### src/rtl/hdmi_pkg.sv
`default_nettype none
// ============================================================================
// Module   : hdmi_pkg
// Purpose  : Shared state encodings and default constants for the HDMI path.
// Revision : 1.0 - initial release
// ============================================================================
package hdmi_pkg;

    typedef enum logic [1:0] {
        WAIT_LOCK  = 2'd0,
        TX_SETTLE  = 2'd1,
        WAIT_FRAME = 2'd2,
        RUN        = 2'd3
    } seq_state_e;

    localparam int unsigned DEF_LOCK_STABLE_CYCLES   = 1024;
    localparam int unsigned DEF_TX_SETTLE_CYCLES     = 16;
    localparam int unsigned DEF_FRAME_TIMEOUT_CYCLES = 4194304;
    localparam int unsigned DEF_FRAMES_PER_PATTERN   = 120;
    localparam int unsigned DEF_NUM_PATTERNS         = 4;
    localparam int unsigned DEF_SEL_W                = 2;

endpackage
`default_nettype wire

### src/rtl/sync_2ff.sv
`default_nettype none
// ============================================================================
// Module   : sync_2ff
// Purpose  : Generic two-flop single-bit synchronizer, resets to 0.
// Revision : 1.0 - initial release
// ============================================================================
module sync_2ff
    import hdmi_pkg::*;
(
    input  logic clk,
    input  logic rst_ni,
    input  logic d_i,
    output logic q_o
);

    logic meta_q;
    logic sync_q;

    always_ff @(posedge clk or negedge rst_ni) begin
        if (!rst_ni) begin
            meta_q <= 1'b0;
            sync_q <= 1'b0;
        end else begin
            meta_q <= d_i;
            sync_q <= meta_q;
        end
    end

    assign q_o = sync_q;

endmodule
`default_nettype wire

### src/rtl/hdmi_bringup_seq.sv
`default_nettype none
// ============================================================================
// Module   : hdmi_bringup_seq
// Purpose  : PLL-lock qualification, TX/generator reset release, frame-aligned
//            video enable and pattern selection for the HDMI/DVI output path.
//            HDMI_PATTERN_AUTOCYCLE_EN selects auto-cycling patterns.
// Revision : 1.0 - initial release
// ============================================================================
module hdmi_bringup_seq
    import hdmi_pkg::*;
#(
    parameter int unsigned LOCK_STABLE_CYCLES   = DEF_LOCK_STABLE_CYCLES,
    parameter int unsigned TX_SETTLE_CYCLES     = DEF_TX_SETTLE_CYCLES,
    parameter int unsigned FRAME_TIMEOUT_CYCLES = DEF_FRAME_TIMEOUT_CYCLES,
    parameter int unsigned FRAMES_PER_PATTERN   = DEF_FRAMES_PER_PATTERN,
    parameter int unsigned NUM_PATTERNS         = DEF_NUM_PATTERNS,
    parameter int unsigned SEL_W                = DEF_SEL_W
) (
    input  logic             clk,
    input  logic             ext_reset,
    input  logic             pll_lock,
    input  logic             vsync,
    input  logic [SEL_W-1:0] sel_in,
    output logic             tx_reset,
    output logic             gen_reset,
    output logic             video_en,
    output logic [SEL_W-1:0] pattern_sel,
    output logic [1:0]       state,
    output logic [7:0]       lock_loss_cnt
);

    localparam int unsigned c_LOCK_W   = $clog2(LOCK_STABLE_CYCLES + 1);
    localparam int unsigned c_SETTLE_W = $clog2(TX_SETTLE_CYCLES + 1);
    localparam int unsigned c_WD_W     = $clog2(FRAME_TIMEOUT_CYCLES + 1);

    localparam logic [c_LOCK_W-1:0]   c_LOCK_END   = c_LOCK_W'(LOCK_STABLE_CYCLES - 1);
    localparam logic [c_SETTLE_W-1:0] c_SETTLE_END = c_SETTLE_W'(TX_SETTLE_CYCLES - 1);
    localparam logic [c_WD_W-1:0]     c_WD_END     = c_WD_W'(FRAME_TIMEOUT_CYCLES - 1);
    localparam logic [SEL_W-1:0]      c_SEL_MAX    = SEL_W'(NUM_PATTERNS - 1);

    seq_state_e            state_q, state_d;
    logic [c_LOCK_W-1:0]   lock_cnt_q, lock_cnt_d;
    logic [c_SETTLE_W-1:0] settle_cnt_q, settle_cnt_d;
    logic [c_WD_W-1:0]     wd_cnt_q, wd_cnt_d;
    logic [SEL_W-1:0]      sel_q, sel_d;
    logic [7:0]            llc_q, llc_d;
    logic                  vsync_q;
    logic                  tx_reset_q, gen_reset_q, video_en_q;
    logic                  lock_s;
    logic                  vs_rise;

`ifdef HDMI_PATTERN_AUTOCYCLE_EN
    localparam int unsigned        c_FRAME_W   = $clog2(FRAMES_PER_PATTERN + 1);
    localparam logic [c_FRAME_W-1:0] c_FRAME_END = c_FRAME_W'(FRAMES_PER_PATTERN - 1);
    logic [c_FRAME_W-1:0] frame_cnt_q, frame_cnt_d;
`endif

    sync_2ff u_lock_sync (
        .clk    (clk),
        .rst_ni (ext_reset),
        .d_i    (pll_lock),
        .q_o    (lock_s)
    );

    assign vs_rise = vsync & ~vsync_q;

    always_comb begin
        state_d      = state_q;
        lock_cnt_d   = '0;
        settle_cnt_d = '0;
        wd_cnt_d     = '0;
        sel_d        = sel_q;
        llc_d        = llc_q;
`ifdef HDMI_PATTERN_AUTOCYCLE_EN
        frame_cnt_d  = frame_cnt_q;
`endif
        unique case (state_q)
            WAIT_LOCK: begin
                if (lock_s) begin
                    if (lock_cnt_q == c_LOCK_END) state_d = TX_SETTLE;
                    else                          lock_cnt_d = lock_cnt_q + c_LOCK_W'(1);
                end
            end
            TX_SETTLE: begin
                if (!lock_s) begin
                    state_d = WAIT_LOCK;
                    llc_d   = (llc_q == 8'hFF) ? llc_q : llc_q + 8'd1;
                end else if (settle_cnt_q == c_SETTLE_END) begin
                    state_d = WAIT_FRAME;
                end else begin
                    settle_cnt_d = settle_cnt_q + c_SETTLE_W'(1);
                end
            end
            WAIT_FRAME, RUN: begin
                // Lock loss outranks the watchdog, which outranks vsync progress.
                if (!lock_s) begin
                    state_d = WAIT_LOCK;
                    llc_d   = (llc_q == 8'hFF) ? llc_q : llc_q + 8'd1;
                end else if (wd_cnt_q == c_WD_END) begin
                    state_d = WAIT_LOCK;
                end else if (vs_rise) begin
                    state_d = RUN;
`ifdef HDMI_PATTERN_AUTOCYCLE_EN
                    if (state_q == RUN) begin
                        if (frame_cnt_q == c_FRAME_END) begin
                            frame_cnt_d = '0;
                            sel_d       = (sel_q == c_SEL_MAX) ? '0 : sel_q + SEL_W'(1);
                        end else begin
                            frame_cnt_d = frame_cnt_q + c_FRAME_W'(1);
                        end
                    end
`else
                    sel_d = (sel_in > c_SEL_MAX) ? c_SEL_MAX : sel_in;
`endif
                end else begin
                    wd_cnt_d = wd_cnt_q + c_WD_W'(1);
                end
            end
        endcase

        if (state_d == WAIT_LOCK) begin
            sel_d = '0;
`ifdef HDMI_PATTERN_AUTOCYCLE_EN
            frame_cnt_d = '0;
`endif
        end
    end

    always_ff @(posedge clk or negedge ext_reset) begin
        if (!ext_reset) begin
            state_q      <= WAIT_LOCK;
            lock_cnt_q   <= '0;
            settle_cnt_q <= '0;
            wd_cnt_q     <= '0;
            sel_q        <= '0;
            llc_q        <= '0;
            vsync_q      <= 1'b0;
            tx_reset_q   <= 1'b1;
            gen_reset_q  <= 1'b1;
            video_en_q   <= 1'b0;
`ifdef HDMI_PATTERN_AUTOCYCLE_EN
            frame_cnt_q  <= '0;
`endif
        end else begin
            state_q      <= state_d;
            lock_cnt_q   <= lock_cnt_d;
            settle_cnt_q <= settle_cnt_d;
            wd_cnt_q     <= wd_cnt_d;
            sel_q        <= sel_d;
            llc_q        <= llc_d;
            vsync_q      <= vsync;
            tx_reset_q   <= (state_d == WAIT_LOCK);
            gen_reset_q  <= (state_d == WAIT_LOCK) || (state_d == TX_SETTLE);
            video_en_q   <= (state_d == RUN);
`ifdef HDMI_PATTERN_AUTOCYCLE_EN
            frame_cnt_q  <= frame_cnt_d;
`endif
        end
    end

    assign tx_reset      = tx_reset_q;
    assign gen_reset     = gen_reset_q;
    assign video_en      = video_en_q;
    assign pattern_sel   = sel_q;
    assign state         = state_q;
    assign lock_loss_cnt = llc_q;

endmodule
`default_nettype wire

### config.mk
export PLATFORM = ihp-sg13g2
export DESIGN_NAME = hdmi_bringup_seq
export DESIGN_NICKNAME = d
export VERILOG_FILES = /design/src/rtl/hdmi_pkg.sv /design/src/rtl/sync_2ff.sv /design/src/rtl/hdmi_bringup_seq.sv
export SDC_FILE = /design/constraint.sdc
export NUM_CORES = 1
export LEC_CHECK = 0
export ABC_AREA = 1
export BUFFER_PORTS_ARGS = -buffer_cell sg13g2_buf_1
export CORE_UTILIZATION = 30
export DETAILED_ROUTE_END_ITERATION = 12
export PLACE_DENSITY_LB_ADDON = 0.25
export SYNTH_ARGS = -nofsm -noshare
export SYNTH_HDL_FRONTEND = slang
export SYNTH_SLANG_ARGS = --single-unit
export TNS_END_PERCENT = 100
### constraint.sdc
create_clock -name clk -period 2 [get_ports clk]
set_input_delay 0.6 -clock clk [delete_from_list [all_inputs] [get_ports clk]]
set_output_delay 0.6 -clock clk [all_outputs]
set_load 0.01 [all_outputs]
==> results of run 1 <==
## cell families after synthesis
family / share of synthesized area [%]
buffers and inverters: 5.53
XOR/XNOR: 1.65
AND/OR/NAND/NOR: 25.5
flip-flops: 63.5
AO/OA/AOI/OAI: 3.75
## synthesized netlist by cell type
master / number
nand2b_1: 1
nand3_1: 4
and2_1: 3
nand3b_1: 1
o21ai_1: 7
nor3_2: 3
nor2_1: 48
inv_1: 42
buf_1: 2
dfrbpq_1: 57
nor2b_1: 8
nor2b_2: 1
nand2_2: 2
and3_1: 2
nand4_1: 2
xor2_1: 2
a21oi_1: 10
nor3_1: 32
nand2b_2: 1
nand2_1: 25
a22oi_1: 1
xnor2_1: 3
## area by class of cell
type / count / area, µm²
fill: 907 / 9050
sequential: 57 / 2790
multi-input combinational: 156 / 1360
clock buffer: 17 / 392
timing repair buffer: 34 / 252
inverter: 42 / 229
clock inverter: 7 / 38.1
## metrics by stage
step           area (µm²)  power [µW]  setup WS [ns]
6_report             5060        2520          0.302
5_1_grt              5060        2600         0.0109
4_1_cts              5060        2550          0.276
3_5_place_dp         4630        1590          0.286
3_3_place_gp         4630        1590          0.341
2_1_floorplan        4400        1570          0.511
## per-layer routing
layer,up-vias,wire [µm],global-route usage [%]
Metal3,2,2910,6.67
Metal5,-,0,0
Metal2,732,3140,9.32
Metal4,0,5,0
Metal1,963,-,-
## sequential cells by signal, indices dropped and copies added (netlist names)
register,count
gen_reset,1
u_lock_sync.meta_q,1
tx_reset,1
video_en,1
u_lock_sync.q_o,1
vsync_q,1
lock_loss_cnt,8
settle_cnt_q,5
lock_cnt_q,11
state,2
wd_cnt_q,23
pattern_sel,2
## layout by cell type (no fill, tap or decap)
master    instances
nor3_2            3
nor2b_2           1
dfrbpq_1         57
xnor2_1           3
nor2b_1           8
nand2_1          25
nand4_1           2
nand2b_1          1
a22oi_1           1
inv_1            49
nand3_1           4
and2_1            3
nor2_1           48
and3_1            2
buf_1            31
xor2_1            2
o21ai_1           7
buf_8            16
nand2_2           2
nand2b_2          1
nor3_1           32
a21oi_1          10
nand3b_1          1
buf_2             3
buf_4             1
## worst register-to-register path: cells and delay by family, from the launching register on
family	cells	stage delay, ns
DFF	1	0.20
and+or+nand+nor	11	1.38
## report_power, final
group | total (µW) | internal, µW | switching (µW)
logic | 28.8 | 7.73 | 21.1
clock network | 949 | 612 | 337
registers | 1550 | 1540 | 1.98
## final timing paths
check,to,startpoint,cells past startpoint,slack [ns]
worst max-delay path,pattern_sel[1]$_DFFE_PN0P_,wd_cnt_q[0]$_DFF_PN0_,11,0.30
worst min-delay path,u_lock_sync.q_o$_DFF_PN0_,u_lock_sync.meta_q$_DFF_PN0_,0,0.19
worst max register to register,pattern_sel[1]$_DFFE_PN0P_,wd_cnt_q[0]$_DFF_PN0_,11,0.30
worst min register to register,u_lock_sync.q_o$_DFF_PN0_,u_lock_sync.meta_q$_DFF_PN0_,0,0.19
max in group asynchronous,wd_cnt_q[1]$_DFF_PN0_,ext_reset,3,1.01
min in group asynchronous,wd_cnt_q[22]$_DFF_PN0_,ext_reset,1,0.62
==> flow_summary.yaml, run 1 <==
outcome:
  status: "complete, but fails checks"
  violations: "fanout limit"
synth:
  yosys-top-cells-area: "dfrbpq_1 (64%), nor2_1 (7.9%), nor3_1 (6.6%), inv_1 (5.2%), nand2_1 (4.1%)"
  synth_seq_cells: 57
  ys_types: 22
  synth_top_area_share_pct: 63.5
  syn_avg_cell_area_um2: 17.1
  syn_nets: 263
  netlist_area_um2: 4400
  yosysTopAreaCell: "dfrbpq_1"
  yosysSeqAreaShare_pct: 63.5
  synth-warning-count: 1
  syn_inst: 257
setup_path:
  crit_family: "simple AND/OR/NAND/NOR gates"
  startpoint_type: "flop"
  crit_fanout: 4
  crit_type: "reg2reg"
  arrival_ns: 1.91
  worst-path-buf-inv: 0
  crit_slowest_cell: "nand4_1"
  cp_cell_sequence: "nand2_2 -> nor3_2 -> nand4_1 -> nor3_2 -> nand4_1 -> nor3_2 -> nand3_1 -> nand2b_2 -> nand2_2 -> nor2b_2 -> nor2_1"
  cp-end-kind: "flop"
  cpMostUsedCell: "nor3_2"
  required_ns: 2.21
  slowest_delay_ns: 0.21
sta:
  rsz0062_at_grt: "false"
  drv_fanout: 1
  fin_crit_ns: 1.70
  period_share_pct: 84.9
  hold_viol: 0
  finClkSkew_ns: 0.00568
  max_freq_mhz: 589
  finalSetupViolations: 0
  report.final.slew_viol_count: 0
  whs_ns: 0.192
  fin_tns_setup_ns: 0
  max_slew.worst_pin.slew_ns: 0.265
  maxSlewHeadroom_pct: 89.4
pwr:
  ir_drop_mv: 3.99
  leakagePower_uw: 0.585
  cellPowerDensity_nw_per_um2: 498
detailed_routing:
  drc: 0
  firstDrtPassIters: 3
  drt_iter0_markers: 77
  antenna_left: 0
  via_per_inst: 5.42
  wl_per_cell_um: 19.3
  num_vias: 1697
  routed_wl_mm: 6.05
job:
  drv_cap: 0
clock_network:
  ctsLongestPathBuffers: 2
  cts_setup_buffers: 0
  cts-buffers-inserted: 17
  htreeDepth: 4
  path_clk_slew_ns: 0.03
  clock_latency_ns: 0.33
  cts_resized: 0
  cts-root-buf: "buf_4"
  tritoncts: "built"
  clock_sinks: 57
  cts_hold_buf: 0
place:
  dp_cells: 289
  dp_hpwl_mm: 4.44
  place.gp.congestion: 0.462
  io_buffers: 20
floorplan:
  die_x_um: 156
  dieArea_um2: 24400
  rows: 31
  dieHeight_um: 156
  boundaryPins: 21
  core_area_um2: 14100
  initial_core_util_pct: 31.1
  taps: 0
grt:
  grt_pass1_vias: 1834
  grt_pass1_wl_mm: 10.3
  grt_overflow: 0
  antenna_found_initial: 0
  grtUsageTotal_pct: 3.93
  grt_max_degree: 17
layout:
  area.growth.synth_to_final_pct: 15.2
  stdcell_count: 313
  post-route-util_pct: 35.9
  diodes: 0
  fin_nets: 314
  drive_gt1_share_pct: 8.63
worst_hold_path:
  hold_path.class: "reg2reg"
Note: power is estimated with default switching activity, not from simulation.
==> run 2, diff against run 1 <==
Settings changed: ABC_AREA 1 to 0.
Clock period 2 ns to 1.67 ns, I/O delays scaled along.
==> flow_summary.yaml, run 2 <==
grt:
  grtUsageTotal_pct: 4.05
  antenna_found_initial: 0
  grt_max_degree: 17
  grt_overflow: 0
  grt_pass1_wl_mm: 11.7
  grt_pass1_vias: 1954
outcome:
  violations: "fanout limit"
  status: "complete, but fails checks"
layout:
  stdcell_count: 307
  fin_area_um2: 5410
  final_common_cell: "dfrbpq_1"
  post-route-util_pct: 35.7
  largest_register: "wd_cnt_q"
  largest_reg_flops: 23
  diodes: 0
  fin_nets: 308
  most-common-layout-cells: "dfrbpq_1 (57), nor2_1 (36), buf_1 (30)"
  drive_gt1_share_pct: 8.47
  area.growth.synth_to_final_pct: 14.3
synth:
  synth_ff_type: "dfrbpq_1"
  synth-warning-count: 1
  syn_nets: 257
  yosysTopAreaCell: "dfrbpq_1"
  yosys-top-cells-area: "dfrbpq_1 (59%), nor2_1 (5.5%), xnor2_1 (4.6%), xor2_1 (4.0%), nand2_1 (2.8%)"
  syn_avg_cell_area_um2: 18.9
  ys_types: 27
  synth-compound-area-share_pct: 6.59
  syn_inst: 251
  yosysSeqAreaShare_pct: 59.0
  yosys.area_share.xor_xnor_pct: 8.59
  synth_top_area_share_pct: 59.0
  synth_common_cells: "dfrbpq_1 (57), nor2_1 (36), nand2_1 (18)"
  yosys.area_share.simple_pct: 23.0
  synth.mux.area_fraction_pct: 0.767
  synth_comb_area_leader: "simple AND/OR/NAND/NOR gates"
  netlist_area_um2: 4730
  synth_seq_cells: 57
  yosysMostFrequentCell: "dfrbpq_1"
sta:
  period_share_pct: 74.1
  max_slew.worst_pin.slew_ns: 0.317
  drv_fanout: 1
  fin_crit_ns: 1.24
  finalSetupViolations: 0
  finClkSkew_ns: 0.00445
  maxSlewHeadroom_pct: 87.4
  rsz0062_at_grt: "false"
  max_freq_mhz: 808
  hold_viol: 0
  report.final.slew_viol_count: 0
  fin_tns_setup_ns: 0
detailed_routing:
  wl_per_cell_um: 22.8
  routed_wl_mm: 7.01
  drt_iter0_markers: 75
  firstDrtPassIters: 4
  metal4_wirelength_um: 27
  num_vias: 1871
  via_per_inst: 6.09
  metal3WireLength_mm: 3.10
  antenna_left: 0
  wl_metal2_mm: 3.88
  drc: 0
floorplan:
  boundaryPins: 21
  core_area_um2: 15200
  dieArea_um2: 25800
  rows: 32
  dieHeight_um: 161
  taps: 0
  initial_core_util_pct: 31.2
  die_x_um: 161
place:
  io_buffers: 20
  postPlaceCellArea_um2: 4980
  dp_cells: 283
  dp_hpwl_mm: 5.02
  place.gp.congestion: 0.443
setup_path:
  r2r_cells: 6
  crit_fanout: 8
  required_ns: 1.87
  crit_type: "reg2reg"
  cp-end-kind: "flop"
  arrival_ns: 1.44
  startpoint_type: "flop"
  rrSetupSlack_ns: 0.43
clock_network:
  cts_resized: 0
  clock_sinks: 57
  cts_hold_buf: 0
  htreeDepth: 4
  cts_setup_buffers: 0
  cts-buffers-inserted: 17
  ctsLongestPathBuffers: 2
  path_clk_slew_ns: 0.03
  cts-root-buf: "buf_4"
  tritoncts: "built"
  clock_latency_ns: 0.33
pwr:
  ir_drop_mv: 6.72
  cellPowerDensity_nw_per_um2: 559
  total_power_uw: 3030
  leakagePower_uw: 0.629
worst_hold_path:
  hold_path.class: "reg2reg"
  holdPathStages: 0
job:
  drv_cap: 0
-- run 2: cell families after synthesis --
family / count (synthesis)
and+or+nand+nor: 117
DFF: 57
AOI/OAI and AO/OA: 31
xor gates and xnor gates: 28
buffers and inverters: 16
muxes: 2
-- run 2: where the power goes --
part / internal [µW] / switching [µW]
Clock: 732 / 400
Combinational: 11.1 / 25.2
Sequential: 1850 / 5.89
Total: 2590 / 431
-- run 2: cell type report --
type	instances	area, µm²
sequential	57	2790
clock inverter	7	38.1
timing repair buffer	37	281
multi-input combinational	178	1850
fill	971	9750
clock buffer	17	392
inverter	11	59.9
-- run 2: per-layer routing --
layer,track usage (%),share of wire (%),vias to the layer above
Metal5,0,0,-
Metal4,0,0.39,0
Metal3,6.57,44,4
Metal2,10.0,55,841
Metal1,-,-,1026
-- run 2: worst paths after layout --
path | start | end
worst max-delay path | wd_cnt_q[1]$_DFF_PN0_ | wd_cnt_q[13]$_DFF_PN0_
worst min-delay path | u_lock_sync.meta_q$_DFF_PN0_ | u_lock_sync.q_o$_DFF_PN0_
worst max register to register | wd_cnt_q[1]$_DFF_PN0_ | wd_cnt_q[13]$_DFF_PN0_
worst min register to register | u_lock_sync.meta_q$_DFF_PN0_ | u_lock_sync.q_o$_DFF_PN0_
max in group asynchronous | ext_reset | vsync_q$_DFF_PN0_
min in group asynchronous | ext_reset | lock_cnt_q[6]$_DFF_PN0_
-- run 2: critical path: stages, from the launching register on --
cell,delay (ns)
dfrbpq_1,0.22
nand4_1,0.18
buf_1,0.14
or3_2,0.21
buf_1,0.14
or3_1,0.15
a21oi_1,0.08
-- run 2: metrics by stage --
stage	hold slack [ns]	worst slack, ns
floorplan	0.184	0.489
global placement	0.187	0.429
detailed placement	0.188	0.422
CTS	0.198	0.424
global route	0.206	0.315
finish	0.195	0.432
